## config.mk

```make
export PLATFORM = ihp-sg13g2
export DESIGN_NAME = ready_gen_flat
export DESIGN_NICKNAME = d
export VERILOG_FILES = /design/src/rtl/ready_gen_if.sv /design/src/rtl/ready_gen.sv /design/src/flat_wrapper.sv
export SDC_FILE = /design/constraint.sdc
export NUM_CORES = 1
export LEC_CHECK = 0
export ABC_CLOCK_PERIOD_IN_PS = 1100
export BUFFER_PORTS_ARGS = -buffer_cell sg13g2_buf_2
export CORE_MARGIN = 20
export CORE_UTILIZATION = 25
export DETAILED_ROUTE_END_ITERATION = 10
export GPL_ROUTABILITY_DRIVEN = 0
export SLEW_MARGIN = 10
export SYNTH_ARGS = -nofsm -noshare
export SYNTH_HDL_FRONTEND = slang
export SYNTH_SLANG_ARGS = --single-unit
```

## constraint.sdc

```tcl
create_clock -name FCLK -period 1.1 [get_ports FCLK]
set_input_delay 0.11 -clock FCLK [delete_from_list [all_inputs] [get_ports FCLK]]
set_output_delay 0.11 -clock FCLK [all_outputs]
set_load 0.01 [all_outputs]
```

## src/rtl/ready_gen_if.sv

```systemverilog
//------------------------------------------------------------------------------
// ready_gen_if
//
// Purpose : Groups the bus-cycle and handshake signals between the FSB side
//           (bus-cycle block, region decoder, refresh timer, I/O bridge) and
//           the wait-state / Ready generator.
//
// Signals :
//   BACT      - bus cycle active from FSB (level, high for the whole cycle)
//   RAMCS     - RAM region select, valid while BACT
//   ROMCS     - ROM region select, valid while BACT
//   IOCS      - I/O region select (selects are mutually exclusive)
//   RefReq    - refresh request pulse from refresh timer
//   IODone    - I/O bridge completion, FCLK-synchronous level
//   Ready     - to FSB; high allows DTACK
//   IOREQ     - I/O access request to bridge
//   RefActive - refresh in progress (RAS-only strobe enable)
//   RefAck    - one-cycle pulse after refresh completes
//   IOTimeout - one-cycle pulse on I/O timeout
//
// Modports:
//   master - the FSB / environment side (drives selects and requests)
//   slave  - the ready_gen side (drives Ready and the status outputs)
//------------------------------------------------------------------------------
`timescale 1ns/1ps

interface ready_gen_if;
    logic BACT;
    logic RAMCS;
    logic ROMCS;
    logic IOCS;
    logic RefReq;
    logic IODone;
    logic Ready;
    logic IOREQ;
    logic RefActive;
    logic RefAck;
    logic IOTimeout;

    modport master (
        output BACT,
        output RAMCS,
        output ROMCS,
        output IOCS,
        output RefReq,
        output IODone,
        input  Ready,
        input  IOREQ,
        input  RefActive,
        input  RefAck,
        input  IOTimeout
    );

    modport slave (
        input  BACT,
        input  RAMCS,
        input  ROMCS,
        input  IOCS,
        input  RefReq,
        input  IODone,
        output Ready,
        output IOREQ,
        output RefActive,
        output RefAck,
        output IOTimeout
    );
endinterface

```

## src/rtl/ready_gen.sv

```systemverilog
//------------------------------------------------------------------------------
// ready_gen
//
// Purpose : Wait-state and Ready generator for the FSB bus-cycle block.
//           Holds Ready low for the programmed RAM/ROM wait states, for a
//           refresh in progress, or until the I/O bridge reports completion.
//           Refresh requests are latched and the refresh is run only in an
//           IDLE cycle with no bus cycle active, so CPU accesses always win.
//
// Parameters:
//   RAM_WS  - RAM wait states (FCLK periods Ready held low), 0..15
//   ROM_WS  - ROM wait states, 0..15
//   REF_CYC - refresh duration in FCLK periods, 1..15
//   IO_TO   - I/O timeout in FCLK periods, 1..255 (IO_TIMEOUT_EN only)
//
// Ports:
//   FCLK - sole clock, all logic on the rising edge
//   nRES - synchronous active-low reset
//   bus  - ready_gen_if.slave: BACT/RAMCS/ROMCS/IOCS/RefReq/IODone in,
//          Ready/IOREQ/RefActive/RefAck/IOTimeout out
//
// Build option:
//   IO_TIMEOUT_EN - when defined, an I/O access that sees no IODone for IO_TO
//                   IOW cycles is completed anyway (Ready high) and IOTimeout
//                   pulses. When undefined, IOW waits indefinitely and
//                   IOTimeout is tied low.
//------------------------------------------------------------------------------
`timescale 1ns/1ps

module ready_gen #(
    parameter int RAM_WS  = 1,
    parameter int ROM_WS  = 2,
    parameter int REF_CYC = 3,
    parameter int IO_TO   = 255
) (
    input  logic        FCLK,
    input  logic        nRES,
    ready_gen_if.slave  bus
);

    typedef enum logic [2:0] {
        IDLE = 3'd0,
        CNT  = 3'd1,
        REF  = 3'd2,
        IOW  = 3'd3,
        HOLD = 3'd4
    } state_t;

    // Cycle 0 (in IDLE) is already the first low period, and the last low
    // period is the CNT cycle that sees cnt==0, hence the "- 2".
    localparam logic [3:0] RAM_CNT_INIT = (RAM_WS >= 2) ? 4'(RAM_WS - 2) : 4'd0;
    localparam logic [3:0] ROM_CNT_INIT = (ROM_WS >= 2) ? 4'(ROM_WS - 2) : 4'd0;
    localparam logic [3:0] REF_CNT_INIT = 4'(REF_CYC - 1);
    localparam logic       RAM_HAS_WS   = (RAM_WS != 0);
    localparam logic       ROM_HAS_WS   = (ROM_WS != 0);
    localparam logic       RAM_SHORT    = (RAM_WS <= 1);
    localparam logic       ROM_SHORT    = (ROM_WS <= 1);

    state_t     state_q, state_d;
    logic [3:0] cnt_q, cnt_d;
    logic       refpend_q, refpend_d;
    logic       ioreq_q, ioreq_d;
    logic       refack_q, refack_d;
    logic       idle_ready;
    logic       ready_dec;

`ifdef IO_TIMEOUT_EN
    localparam logic [7:0] TO_LAST = 8'(IO_TO - 1);

    logic [7:0] to_cnt_q, to_cnt_d;
    logic       iotmo_q, iotmo_d;
`endif

    // Ready must be valid in cycle 0 of an access, before any register has
    // seen BACT, so the IDLE value is decoded straight from the selects.
    assign idle_ready = !((bus.RAMCS && RAM_HAS_WS) ||
                          (bus.ROMCS && ROM_HAS_WS) ||
                          bus.IOCS);

    //--------------------------------------------------------------------------
    // State register
    //--------------------------------------------------------------------------
    always_ff @(posedge FCLK) begin
        if (!nRES) begin
            state_q   <= IDLE;
            cnt_q     <= 4'd0;
            refpend_q <= 1'b0;
            ioreq_q   <= 1'b0;
            refack_q  <= 1'b0;
        end else begin
            state_q   <= state_d;
            cnt_q     <= cnt_d;
            refpend_q <= refpend_d;
            ioreq_q   <= ioreq_d;
            refack_q  <= refack_d;
        end
    end

    //--------------------------------------------------------------------------
    // Next-state logic
    //--------------------------------------------------------------------------
    always_comb begin
        state_d   = state_q;
        cnt_d     = cnt_q;
        ioreq_d   = ioreq_q;
        refack_d  = 1'b0;
        // Requests arriving while one is already pending merge into it.
        refpend_d = refpend_q | bus.RefReq;
`ifdef IO_TIMEOUT_EN
        iotmo_d   = 1'b0;
`endif

        case (state_q)
            IDLE: begin
                // Any active bus cycle beats a pending refresh.
                if (bus.BACT && bus.IOCS) begin
                    state_d = IOW;
                    ioreq_d = 1'b1;
                end else if (bus.BACT && bus.RAMCS) begin
                    if (RAM_SHORT) begin
                        state_d = HOLD;
                    end else begin
                        state_d = CNT;
                        cnt_d   = RAM_CNT_INIT;
                    end
                end else if (bus.BACT && bus.ROMCS) begin
                    if (ROM_SHORT) begin
                        state_d = HOLD;
                    end else begin
                        state_d = CNT;
                        cnt_d   = ROM_CNT_INIT;
                    end
                end else if (bus.BACT) begin
                    state_d = HOLD;
                end else if (refpend_q) begin
                    state_d   = REF;
                    cnt_d     = REF_CNT_INIT;
                    // Entering REF consumes the pending request; a request
                    // on this very edge starts a new one.
                    refpend_d = bus.RefReq;
                end
            end

            CNT: begin
                if (!bus.BACT) begin
                    state_d = IDLE;
                end else if (cnt_q == 4'd0) begin
                    state_d = HOLD;
                end else begin
                    cnt_d = cnt_q - 4'd1;
                end
            end

            REF: begin
                // BACT is ignored here; IDLE picks the access up afterwards
                // because it is level-sensitive.
                if (cnt_q == 4'd0) begin
                    state_d  = IDLE;
                    refack_d = 1'b1;
                end else begin
                    cnt_d = cnt_q - 4'd1;
                end
            end

            IOW: begin
                if (!bus.BACT) begin
                    state_d = IDLE;
                    ioreq_d = 1'b0;
                end else if (bus.IODone) begin
                    state_d = HOLD;
                    ioreq_d = 1'b0;
                end
`ifdef IO_TIMEOUT_EN
                else if (to_cnt_q == TO_LAST) begin
                    state_d = HOLD;
                    ioreq_d = 1'b0;
                    iotmo_d = 1'b1;
                end
`endif
            end

            HOLD: begin
                if (!bus.BACT) begin
                    state_d = IDLE;
                end
            end

            default: begin
                state_d = IDLE;
                ioreq_d = 1'b0;
            end
        endcase
    end

`ifdef IO_TIMEOUT_EN
    //--------------------------------------------------------------------------
    // I/O timeout counter: zero outside IOW, so it is cleared on IOW entry and
    // counts the IOW cycles seen so far.
    //--------------------------------------------------------------------------
    always_comb begin
        to_cnt_d = 8'd0;
        if (state_q == IOW) begin
            to_cnt_d = to_cnt_q + 8'd1;
        end
    end

    always_ff @(posedge FCLK) begin
        if (!nRES) begin
            to_cnt_q <= 8'd0;
            iotmo_q  <= 1'b0;
        end else begin
            to_cnt_q <= to_cnt_d;
            iotmo_q  <= iotmo_d;
        end
    end

    assign bus.IOTimeout = iotmo_q;
`else
    logic unused_io_to;

    assign unused_io_to  = (IO_TO != 0);
    assign bus.IOTimeout = 1'b0;
`endif

    //--------------------------------------------------------------------------
    // Output decode
    //--------------------------------------------------------------------------
    always_comb begin
        ready_dec = 1'b0;
        case (state_q)
            IDLE:    ready_dec = idle_ready;
            HOLD:    ready_dec = 1'b1;
            default: ready_dec = 1'b0;
        endcase
    end

    assign bus.Ready     = ready_dec;
    assign bus.IOREQ     = ioreq_q;
    assign bus.RefActive = (state_q == REF);
    assign bus.RefAck    = refack_q;

endmodule

```

## src/flat_wrapper.sv

```systemverilog
// flat-port wrapper written by rule: the top's interface ports become plain ports
module ready_gen_flat 
#(
    parameter int RAM_WS  = 1,
    parameter int ROM_WS  = 2,
    parameter int REF_CYC = 3,
    parameter int IO_TO   = 255
)
  (FCLK, nRES, bus_BACT, bus_RAMCS, bus_ROMCS, bus_IOCS, bus_RefReq, bus_IODone, bus_Ready, bus_IOREQ, bus_RefActive, bus_RefAck, bus_IOTimeout);
  ready_gen_if bus_i ();
  input  logic FCLK;
  input  logic nRES;
  input wire logic [$bits(bus_i.BACT)-1:0] bus_BACT;
  input wire logic [$bits(bus_i.RAMCS)-1:0] bus_RAMCS;
  input wire logic [$bits(bus_i.ROMCS)-1:0] bus_ROMCS;
  input wire logic [$bits(bus_i.IOCS)-1:0] bus_IOCS;
  input wire logic [$bits(bus_i.RefReq)-1:0] bus_RefReq;
  input wire logic [$bits(bus_i.IODone)-1:0] bus_IODone;
  output wire logic [$bits(bus_i.Ready)-1:0] bus_Ready;
  output wire logic [$bits(bus_i.IOREQ)-1:0] bus_IOREQ;
  output wire logic [$bits(bus_i.RefActive)-1:0] bus_RefActive;
  output wire logic [$bits(bus_i.RefAck)-1:0] bus_RefAck;
  output wire logic [$bits(bus_i.IOTimeout)-1:0] bus_IOTimeout;
  assign bus_i.BACT = bus_BACT;
  assign bus_i.RAMCS = bus_RAMCS;
  assign bus_i.ROMCS = bus_ROMCS;
  assign bus_i.IOCS = bus_IOCS;
  assign bus_i.RefReq = bus_RefReq;
  assign bus_i.IODone = bus_IODone;
  assign bus_Ready = bus_i.Ready;
  assign bus_IOREQ = bus_i.IOREQ;
  assign bus_RefActive = bus_i.RefActive;
  assign bus_RefAck = bus_i.RefAck;
  assign bus_IOTimeout = bus_i.IOTimeout;
  ready_gen #(.RAM_WS(RAM_WS), .ROM_WS(ROM_WS), .REF_CYC(REF_CYC), .IO_TO(IO_TO)) u_core (.FCLK(FCLK), .nRES(nRES), .bus(bus_i));
endmodule
```

== Yosys cells after proc, flatten, opt, wreduce, memory -nomap -nowiden ==
Cells that the tools add are included.
Word-level totals
  bits in registers: 10
  bits in latches: 0
  memory bits (writable): 0
  ROM bits: 0
  output and inout bits: 5
  word-level logic and storage cells: 69
  memories kept: 0
Cells by class
  $add $sub $neg: 1
  $mul: 0
  divide/modulo/power cells: 0
  $lt $le $gt $ge: 0
  eq/ne operators: 15
  shift operators: 0
  muxes and demuxes: 32
  bitwise gates (word level): 2
  reduce and logical (&&, ||, !) cells: 14
Operators with widths (number)
  $mux 3: 11
  $mux 4: 7
  $pmux 3 s5: 1
  $pmux 4 s3: 1
  $mux 1: 10
  $ne 2x2->1 const B: 4
  $eq 3x2->1 const B: 2
  $ne 3x2->1 const B: 2
  $ne 6x2->1 const B: 1
  $reduce_and 6->1: 1
  $reduce_and 5->1: 1
  $logic_not 4->1: 1
  $ne 2x1->1 const B: 2
  $sub 4x1->4 const B: 1
  $eq 3x1->1 const B: 1
  $eq 3x3->1 const B: 1
  $logic_and 1x1->1: 3
  $logic_not 3->1: 1
  $ne 3x1->1 const B: 1
  $ne 3x3->1 const B: 1
  $pmux 1 s3: 1
  $reduce_and 3->1: 1
  $reduce_bool 3->1: 1
  $reduce_or 3->1: 1
  6 further kinds: 7

== Longest topological paths before layout ==
Gate-level depths: netlist (run 1).
  word-level depth: 7
  mapped depth: 6
  mapped depth without buffers: 5

== Worst setup path before layout (run 1) ==
Ideal clock, no wire load.
  path type: register -> register
  from: register u_core.state_q[1]
  to: register u_core.cnt_q[2]
  setup time: 0.122 ns
  arrival: 0.830 ns
  setup slack: 0.149 ns
  stages on the path, launching flop included: 7
  buffers on the path: 1
  path through: dfrbpq_1 > buf_8 > nand3b_1 > a221oi_1 > a21o_2 > and3_1 > nor3_1
On the way
  word-level cells in the longest chain between the ends: 3
  elaborated cells between the ends (all ways): 11
  those cells by class: 7 x eq/ne; 1 x mux; 3 x reduce/logical
Ends and longest elaborated chain
  from (decl): line ready_gen.sv:59  | state_t state_q, state_d;
  from (signal assigned): line ready_gen.sv:91  | state_q <= state_d;
  $eq 3x1->1 (tied with other cells): line ready_gen.sv:113  | case (state_q)
  $ne 2x2->1 (no line) (tied with other cells)
  $reduce_and 6->1 (no line)
  to (signal assigned): line ready_gen.sv:92  | cnt_q <= cnt_d;
  to (decl): line ready_gen.sv:60  | logic [3:0] cnt_q, cnt_d;
Several ways; a longest one is shown, not always the timed one.
A chain may end at the register's enable or synchronous reset.

== Final worst setup path (run 1) ==
  from: register u_core.state_q[0]
  to: register u_core.state_q[2]
On the way
  word-level cells in the longest chain between the ends: 3
  elaborated cells between the ends (all ways): 12
  those cells by class: 9 x eq/ne; 1 x mux; 2 x reduce/logical
Ends and longest elaborated chain (line)
  $eq 3x1->1 (tied with other cells): ready_gen.sv:113
  $ne 3x2->1 (no line) (tied with other cells)
  $reduce_and 5->1 (no line)
Several ways; a longest one is shown, not always the timed one.

==> key figures, run 1 <==
Run status
  – Outcome: finished clean

Synthesis
  – Post-Syn Area: 0.00127 mm²
  – Synth area leader: dfrbpq_1
  – Area share of the largest cell type after synthesis: 38.5%
  – Sequential area share after synthesis: 38.5%
  – Synthesized area per cell: 13.7 µm²
  – Yosys warnings: 1
  – Register bit total from synthesis: 10
  – Unique masters post-synth: 27
  – Area contributors post-synth: dfrbpq_1, a21oi_1, nand2b_1, o21ai_1, nor2_1
  – Synth Instances: 93

GRT
  – Largest net degree at the start of global routing: 9
  – GRT Total Usage: 2.89%
  – Vias in the first global route: 650
  – Initial antenna violation count: 0
  – Routing usage on Metal4: 0%
  – Metal3 GRT Util: 4.03%
  – GRT busiest layer: Metal2
  – First-pass GRT wire length: 3870 µm
  – GRT Residual Overflow: 0
  – Grt Metal2 use: 8.10%

Worst setup path
  – Reg2Reg Setup Slack: 0.07 ns
  – Setup crit start kind: register
  – CP endpoint kind: register
  – Worst Path Arrival: 1.09 ns
  – Critical path peak fanout: 8
  – R2r startpoint: u_core.state_q[0]$_SDFFE_PN0P_
  – CP startpoint: u_core.state_q[0]$_SDFFE_PN0P_
  – Reg-to-Reg End: u_core.state_q[2]$_SDFFE_PN0P_
  – R2r worst-path depth: 6
  – Worst Path Required: 1.15 ns
  – Crit Path Class: register to register
  – Setup crit end: u_core.state_q[2]$_SDFFE_PN0P_

Drt
  – Vias: 665
  – Detail Route Antenna Nets: 0
  – DRC viols: 0
  – Number of vias per cell: 5.59
  – WL/cell: 19.7 µm
  – Routed WL: 2350 µm
  – Iteration count of the initial detailed-routing pass: 4
  – Drt initial violations: 48

Die
  – Die area: 0.0124 mm²
  – Die width: 111 µm
  – Rows: 18
  – Core region area: 0.00483 mm²
  – Well tap count: 0
  – # IOs: 13
  – Starting Density: 26.4%
  – Die Span Y: 111 µm

Cells and area
  – FILL cells: 353
  – Ant diodes: 0
  – P&R area growth vs syn: 16.8%
  – Ratio of cells with drive above 1 in the final layout: 15.1%
  – Nets: 129

Timing
  – Slew margin rel.: 92.1%
  – Unrepaired setup endpoints after global routing: no
  – Slew @ Worst Pin: 0.198 ns
  – Setup Skew: 0.00312 ns
  – WHS: 0.0998 ns
  – Setup_tns: 0 ns
  – Final slew viol count: 0
  – Max Clk Rate: 966 MHz
  – Crit share post-route: 94.1%
  – Tmin final: 1.03 ns
  – Setup violations, final: 0
  – Max-fanout violation count: 0
  – Final hold viol count: 0

Clock network
  – CTS tree: done
  – H-tree Lvls: 1
  – Hold-fix buffers, CTS: 0
  – Later-pin clock latency in the skew report: 0.17 ns
  – Cts repair resizes: 0
  – Clk sinks: 10
  – Setup repair bufs after CTS: 0
  – Clock root buffer: buf_4
  – Clock buffer depth: 2
  – Num CTS Buffers: 3
  – Clock Pin Slew Worst Setup and Hold Paths: 0.04 ns

Placed design
  – Detailed-placement wirelength estimate: 1880 µm
  – Port bufs: 11

Power and ir drop
  – Seq pwr share: 56.2%
  – Clk pwr share: 17.1%
  – Pwr per Cell Area: 691 mW/mm²
  – Leak: 209 nW
  – Max VDD drop: 2.65 mV
  – Comb pwr share: 26.7%
  – Cell-internal power: 0.000781 W
  – Psw: 0.000247 W
  – Switching Share: 24.0%

Min path
  – Hold crit path type: primary input to register

Job
  – Max_cap viols: 0
==> how the worst min path moves through the flow <==
| stage | startpoint | endpoint | slack [ns] | cells after the start |
|---|---|---|---|---|
| global route | bus_RefReq | u_core.refpend_q$_SDFF_PN0_ | 0.10 | 3 |
| global placement | bus_RefReq | u_core.refpend_q$_SDFF_PN0_ | 0.28 | 3 |
| floorplan | nRES | u_core.cnt_q[0]$_SDFFE_PN0P_ | 0.20 | 1 |
| finish | bus_RefReq | u_core.refpend_q$_SDFF_PN0_ | 0.1 | 3 |
| CTS | bus_RefReq | u_core.refpend_q$_SDFF_PN0_ | 0.1 | 3 |
| detailed placement | u_core.cnt_q[3]$_SDFFE_PN0P_ | u_core.cnt_q[3]$_SDFFE_PN0P_ | 0.28 | 2 |
==> critical path, stage by stage (launching register included) <==
cell and delay [ns]:
dfrbpq_2 0.22, buf_1 0.09, nor2b_1 0.14, a21oi_1 0.09, a21o_1 0.13, o21ai_1 0.06
mux2_1 0.18
==> sequential cells by signal, summed over array words and instances, names as in the netlist <==
name,cells
u_core.bus.IOREQ,1
u_core.cnt_q,4
u_core.refpend_q,1
u_core.state_q,3
u_core.bus.RefAck,1
==> logic make-up after synthesis <==
group	share of synthesized area [%]
AO/OA/AOI/OAI	16.5
buffers and inverters	7.41
AND/OR/NAND/NOR	32.2
other	1.14
multiplexers	4.27
flip-flops	38.5
==> power by group through the flow <==
stage	logic (W)	registers (W)	clock network, W
after floorplan	0.000218	0.000570	0
after global placement	0.000265	0.000582	0
after detailed placement	0.000270	0.000584	0
after CTS	0.000272	0.000578	0.000187
after global routing	0.000307	0.000583	0.000200
final	0.000274	0.000578	0.000176
==> cell usage after synthesis <==
cell and instances:
tiehi 1, o21ai_1 8, nor3_1 5, nand2_1 6, dfrbpq_1 10, nand3b_1 2, or2_1 1, and2_1 4
a21oi_1 9, nor2_1 9, or3_1 1, nand3_1 3, nand2b_2 1, buf_1 2, a221oi_1 2, or4_1 1
nor2b_1 1, tielo 1, nor4_1 2, nand2b_1 8, and3_1 1, buf_2 2, a21o_2 1, a21o_1 1
inv_1 7, mux2_1 3, buf_8 1
==> per-layer routing <==
| layer | share of wire [%] | wire (µm) |
|---|---|---|
| Metal5 | 0 | 0 |
| Metal4 | 2.0 | 48 |
| Metal3 | 39 | 918 |
| Metal2 | 59 | 1380 |
==> layout make-up <==
cell class / instances / area (µm²) / share of cell area, %
clock buffer: 3 / 43.5 / 2.93
inverter: 7 / 38.1 / 2.56
multi-input combinational: 69 / 675 / 45.4
sequential: 10 / 492 / 33.0
tie: 11 / 79.8 / 5.37
timing repair buffer: 19 / 160 / 10.7
==> cells in the final DEF (no fill, tap or decap), types with 3 or more instances in the layout <==
cell type,synthesis,routed
buf_1,2,7
and2_1,4,4
o21ai_1,8,8
buf_4,0,3
tiehi,1,10
nor3_1,5,5
mux2_1,3,3
a21oi_1,9,9
nand3_1,3,3
buf_2,2,12
inv_1,7,7
dfrbpq_1,10,9
nand2b_1,8,8
nor2_1,9,9
nand2_1,6,6
==> stage by stage <==
stage          setup slack, ns  utilization (%)  instance area, µm²  instances  power [W]
2_1_floorplan            0.149                -                1340        102   0.000788
3_3_place_gp             0.107             29.8                1440        116   0.000847
3_5_place_dp            0.0701             29.8                1440        116   0.000854
4_1_cts                 0.0554             30.7                1490        119    0.00104
5_1_grt                0.00387             30.8                1490        119    0.00109
6_report                0.0650             30.8                1490        119    0.00103
No activity file was read; power rests on OpenSTA's default activity.
==> inputs of run 2 (changes only) <==
--- a/config.mk
+++ b/config.mk
@@ -5,6 +5,7 @@
 export SDC_FILE = /design/constraint.sdc
 export NUM_CORES = 1
 export LEC_CHECK = 0
+export ABC_AREA = 1
 export ABC_CLOCK_PERIOD_IN_PS = 1100
 export BUFFER_PORTS_ARGS = -buffer_cell sg13g2_buf_2
 export CORE_MARGIN = 20
==> key figures, run 2 <==
Run status
  – Outcome: finished clean

Timing
  – Crit share post-route: 92.7%
  – Final slew viol count: 0
  – Setup Skew: 0.00385 ns
  – Setup_tns: 0 ns
  – Max-fanout violation count: 0
  – Slew @ Worst Pin: 0.187 ns
  – Tmin final: 1.02 ns
  – Setup violations, final: 0
  – Unrepaired setup endpoints after global routing: no
  – Slew margin rel.: 92.5%
  – Max Clk Rate: 981 MHz
  – Final hold viol count: 0
  – WHS: 0.115 ns

Drt
  – Routed WL: 2290 µm
  – WL/cell: 17.7 µm
  – Iteration count of the initial detailed-routing pass: 4
  – Vias: 694
  – Drt initial violations: 47
  – Detail Route Antenna Nets: 0
  – DRC viols: 0
  – Number of vias per cell: 5.38

Cells and area
  – Biggest register: u_core.cnt_q
  – Ratio of cells with drive above 1 in the final layout: 23.3%
  – Multi-input logic area: 670 µm²
  – Core Util, Final: 31.4%
  – Top flop regs: u_core.cnt_q: 4 flops, u_core.state_q: 3 flops
  – Ant diodes: 0
  – Max FFs per register: 4
  – Sequential cell area: 494 µm²
  – FILL cells: 344
  – Nets: 139
  – Commonest non-fill, non-tap cell in the layout: nand2_1
  – Finished Layout Cells: 129
  – Commonest non-fill, non-tap cells in the layout: nand2_1, inv_1, buf_2, tiehi, dfrbpq_1
  – P&R area growth vs syn: 19.3%

Clock network
  – Clk sinks: 10
  – CTS tree: done
  – Hold-fix buffers, CTS: 0
  – Clock Pin Slew Worst Setup and Hold Paths: 0.04 ns
  – Clock buffer depth: 2
  – Num CTS Buffers: 3
  – Clock root buffer: buf_4
  – H-tree Lvls: 1
  – Later-pin clock latency in the skew report: 0.17 ns

Worst setup path
  – CP endpoint kind: register
  – Reg2Reg Setup Slack: 0.08 ns
  – Critical path peak fanout: 4
  – R2r worst-path depth: 7
  – Worst Path Arrival: 1.07 ns
  – Critical path, cell by cell: nor2_2, nand3_1, nand2_1, nor2b_2, nand2_2, nand2_1, nor2b_2
  – Worst Path Required: 1.15 ns
  – Reg-to-Reg End: u_core.state_q[2]$_SDFFE_PN0P_
  – Crit Path Class: register to register
  – Setup crit start kind: register
  – Crit-path max cell delay: 0.20 ns
  – R2r startpoint: u_core.cnt_q[0]$_SDFFE_PN0P_
  – Slowest stage cell, crit path: dfrbpq_2

Min path
  – Worst hold start: bus_RefReq
  – WHS Path Cells: 3
  – Hold EP: u_core.refpend_q$_SDFF_PN0_
  – Hold crit path type: primary input to register

GRT
  – Vias in the first global route: 660
  – Initial antenna violation count: 0
  – First-pass GRT wire length: 3690 µm
  – GRT Total Usage: 2.71%
  – GRT Residual Overflow: 0
  – Largest net degree at the start of global routing: 7

Synthesis
  – Unique masters post-synth: 25
  – Synth Instances: 102
  – Sequential area share after synthesis: 38.5%
  – Synthesized area per cell: 12.5 µm²
  – Area share of the largest cell type after synthesis: 38.5%
  – Post-Syn Area: 0.00127 mm²
  – Synth area leader: dfrbpq_1
  – Post-synth top cells: nand2_1, inv_1, dfrbpq_1
  – Ys flop type: dfrbpq_1
  – Most frequent cell after synthesis: nand2_1
  – Yosys warnings: 1
  – Area contributors post-synth: dfrbpq_1, nand2_1, inv_1, a21oi_1, nor3_1
  – Register bit total from synthesis: 10

Die
  – Starting Density: 26.3%
  – # IOs: 13
  – Well tap count: 0
  – Rows: 18
  – Die area: 0.0124 mm²
  – Core region area: 0.00483 mm²
  – Die width: 111 µm
  – Die Span Y: 111 µm

Placed design
  – Inst Count DP: 122
  – Port bufs: 11
  – Detailed-placement wirelength estimate: 1890 µm

Power and ir drop
  – Max VDD drop: 7.98 mV
  – Total power: 0.00182 W
  – Pwr per Cell Area: 1200 mW/mm²
  – Leak: 209 nW

Job
  – Max_cap viols: 0
-- run 2: cell types whose count changed in the layout (fill, tap and decap cells not counted), sizes merged, moves of 4 or more --
| cell | delta |
|---|---|
| inv | +9 |
| and2 | -4 |
| nor2b | +5 |
| nand2 | +17 |
| nand2b | -4 |
-- run 2: critical path: cells and delay by family (launching register included) --
| kind | cells | cell delay [ns] |
|---|---|---|
| flip-flops | 1 | 0.20 |
| AND/OR/NAND/NOR | 7 | 0.69 |
-- run 2: worst max-delay path by stage --
stage	from	slack, ns	endpoint
after CTS	u_core.cnt_q[0]$_SDFFE_PN0P_	0.06	u_core.state_q[2]$_SDFFE_PN0P_
after global placement	u_core.cnt_q[0]$_SDFFE_PN0P_	0.09	u_core.state_q[1]$_SDFFE_PN0P_
after global routing	u_core.cnt_q[0]$_SDFFE_PN0P_	0.008	u_core.state_q[2]$_SDFFE_PN0P_
after detailed placement	u_core.cnt_q[0]$_SDFFE_PN0P_	0.08	u_core.state_q[2]$_SDFFE_PN0P_
after floorplan	u_core.state_q[0]$_SDFFE_PN0P_	0.20	u_core.state_q[0]$_SDFFE_PN0P_
final	u_core.cnt_q[0]$_SDFFE_PN0P_	0.08	u_core.state_q[2]$_SDFFE_PN0P_
-- run 2: where the power goes --
| group | internal [W] | total (W) | switching, W |
|---|---|---|---|
| clock | 0.000100 | 0.000180 | 0.0000796 |
| combinational | 0.000421 | 0.000933 | 0.000512 |
| sequential | 0.000650 | 0.000709 | 0.0000584 |
-- run 2: logic make-up after synthesis --
family	after synthesis	share of synthesized area (%)
DFF	10	38.5
other	2	1.14
AOI/OAI and AO/OA	14	10.4
buffers and inverters	17	7.99
xor gates and xnor gates	1	1.14
and+or+nand+nor	58	40.8
-- run 2: area by class of cell --
| type | count | share of cell area, % |
|---|---|---|
| Timing Repair Buffer | 16 | 8.97 |
| Multi-Input combinational cell | 73 | 44.1 |
| Sequential cell | 10 | 32.5 |
| Tie cell | 11 | 5.26 |
| Clock buffer | 3 | 2.87 |
| Inverter | 16 | 6.22 |
-- run 2: layer usage --
metal	global-route usage, %	wire, µm	up-vias	part of all wire, %
Metal4	0	72	0	3.2
Metal3	4.12	968	16	42
Metal2	7.11	1240	299	54
Metal5	0	0	-	0
Metal1	-	-	379	-
-- run 2: timing repair --
action / 4_1_cts / 5_1_grt
gates resized for setup: 0 / 3
setup buffers: 0 / 4
endpoints found under the setup margin: 0 / 4
-- run 2: metrics by stage --
step | cell area, µm² | setup slack, ns
2_1_floorplan | 1340 | 0.197
3_3_place_gp | 1440 | 0.0933
3_5_place_dp | 1440 | 0.0823
4_1_cts | 1480 | 0.0556
5_1_grt | 1520 | 0.00779
6_report | 1520 | 0.0802
==> inputs of run 3 (changes only) <==
--- a/config.mk
+++ b/config.mk
@@ -12,6 +12,7 @@
 export CORE_UTILIZATION = 25
 export DETAILED_ROUTE_END_ITERATION = 10
 export GPL_ROUTABILITY_DRIVEN = 0
+export PLACE_DENSITY = 0.38
 export SLEW_MARGIN = 10
 export SYNTH_ARGS = -nofsm -noshare
 export SYNTH_HDL_FRONTEND = slang
==> key figures, run 3 (synthesis results as in run 2) <==
Placed design
  – Detailed-placement wirelength estimate: 1940 µm
  – Port bufs: 11
  – Pre-CTS setup slack: 0.0828 ns

Die
  – Starting Density: 26.3%
  – Die Span Y: 111 µm
  – Rows: 18
  – Die area: 0.0124 mm²
  – Well tap count: 0
  – # IOs: 13
  – Core region area: 0.00483 mm²
  – Die width: 111 µm

Power and ir drop
  – Max VDD drop: 9.70 mV
  – Total power: 0.00187 W
  – Leak: 208 nW
  – Pwr per Cell Area: 1210 mW/mm²

Job
  – Max_cap viols: 0

Cells and area
  – Max FFs per register: 4
  – Ant diodes: 0
  – Commonest non-fill, non-tap cells in the layout: nand2_1, inv_1, buf_2, tiehi, buf_1
  – P&R area growth vs syn: 21.8%
  – Core Util, Final: 32.1%
  – Biggest register: u_core.cnt_q
  – Nets: 143
  – Commonest non-fill, non-tap cell in the layout: nand2_1
  – Top flop regs: u_core.cnt_q: 4 flops, u_core.state_q: 3 flops
  – Ratio of cells with drive above 1 in the final layout: 23.3%

Timing
  – Crit share post-route: 93.7%
  – Final slew viol count: 0
  – Setup_tns: 0 ns
  – Unrepaired setup endpoints after global routing: yes
  – Setup violations, final: 0
  – Worst setup margin: 0.0692 ns
  – Setup Skew: 0.00328 ns
  – Final hold viol count: 0
  – Slew @ Worst Pin: 0.193 ns
  – Tmin final: 1.03 ns
  – WHS: 0.109 ns
  – Max Clk Rate: 970 MHz
  – Slew margin rel.: 92.3%
  – Max-fanout violation count: 0

Min path
  – WHS Path Cells: 3
  – Hold crit path type: primary input to register

Drt
  – Iteration count of the initial detailed-routing pass: 3
  – Number of vias per cell: 5.14
  – DRT Metal2 WL: 1270 µm
  – Vias: 684
  – Metal4 wire length: 8 µm
  – Drt initial violations: 20
  – Detail Route Antenna Nets: 0
  – DRC viols: 0
  – WL/cell: 18.4 µm
  – Routed WL: 2440 µm
  – Metal3 wire length: 1160 µm

Clock network
  – Clock buffer depth: 2
  – Num CTS Buffers: 3
  – H-tree Lvls: 1
  – Clock root buffer: buf_4
  – Clock Pin Slew Worst Setup and Hold Paths: 0.04 ns
  – CTS tree: done
  – Later-pin clock latency in the skew report: 0.17 ns
  – Clk sinks: 10

GRT
  – Initial antenna violation count: 0
  – First-pass GRT wire length: 3970 µm
  – Largest net degree at the start of global routing: 7
  – Vias in the first global route: 722
  – GRT Residual Overflow: 0
  – GRT Total Usage: 2.94%

Worst setup path
  – Reg2Reg Setup Slack: 0.07 ns
  – R2r worst-path depth: 7
  – Worst Path Required: 1.15 ns
  – Worst Path Arrival: 1.08 ns
  – Critical path peak fanout: 4
  – Setup crit start kind: register
  – CP endpoint kind: register
  – Crit Path Class: register to register

Run status
  – Outcome: finished clean
[run 3: worst paths after layout]
kind / startpoint / end
worst min register to register: u_core.cnt_q[3]$_SDFFE_PN0P_ / u_core.cnt_q[3]$_SDFFE_PN0P_
worst max register to register: u_core.cnt_q[1]$_SDFFE_PN0P_ / u_core.state_q[2]$_SDFFE_PN0P_
worst min-delay path: bus_RefReq / u_core.refpend_q$_SDFF_PN0_
worst max-delay path: u_core.cnt_q[1]$_SDFFE_PN0P_ / u_core.state_q[2]$_SDFFE_PN0P_
[run 3: cell type report]
cell class	count	area (µm²)
inverters	16	94.3
fillers	344	3280
tie cells	11	79.8
repair buffers	20	165
clock buffers	3	43.5
flip-flops and latches	10	494
multi-input cells	73	673
[run 3: worst max-delay path: stages, from the launching register on]
cell and delay (ns):
dfrbpq_2 0.19, nor2_2 0.10, nand3_1 0.17, nand2_1 0.08
nor2b_2 0.15, nand2_2 0.08, nand2_1 0.04, nor2b_2 0.09
[run 3: what timing repair did]
item | CTS | global route
setup endpoints to repair | 0 | 6
gates resized for setup | 0 | 4
setup buffers | 0 | 7
hold buffers | 0 | 0
[run 3: metrics by stage]
stage	instances	cell area (µm²)
after floorplan	111	1340
after global placement	123	1440
after detailed placement	123	1440
after CTS	126	1490
after global routing	133	1550
final	133	1550
[run 3: per-layer routing]
layer,track usage [%],vias to the layer above,part of all wire [%]
Metal3,5.40,4,48
Metal4,0,0,0.33
Metal5,0,-,0
Metal1,-,387,-
Metal2,6.49,293,52
[run 3: power breakdown]
| part | internal [W] | switching [W] |
|---|---|---|
| combinational | 0.000448 | 0.000535 |
| sequential | 0.000650 | 0.0000527 |
| clock | 0.000100 | 0.0000876 |
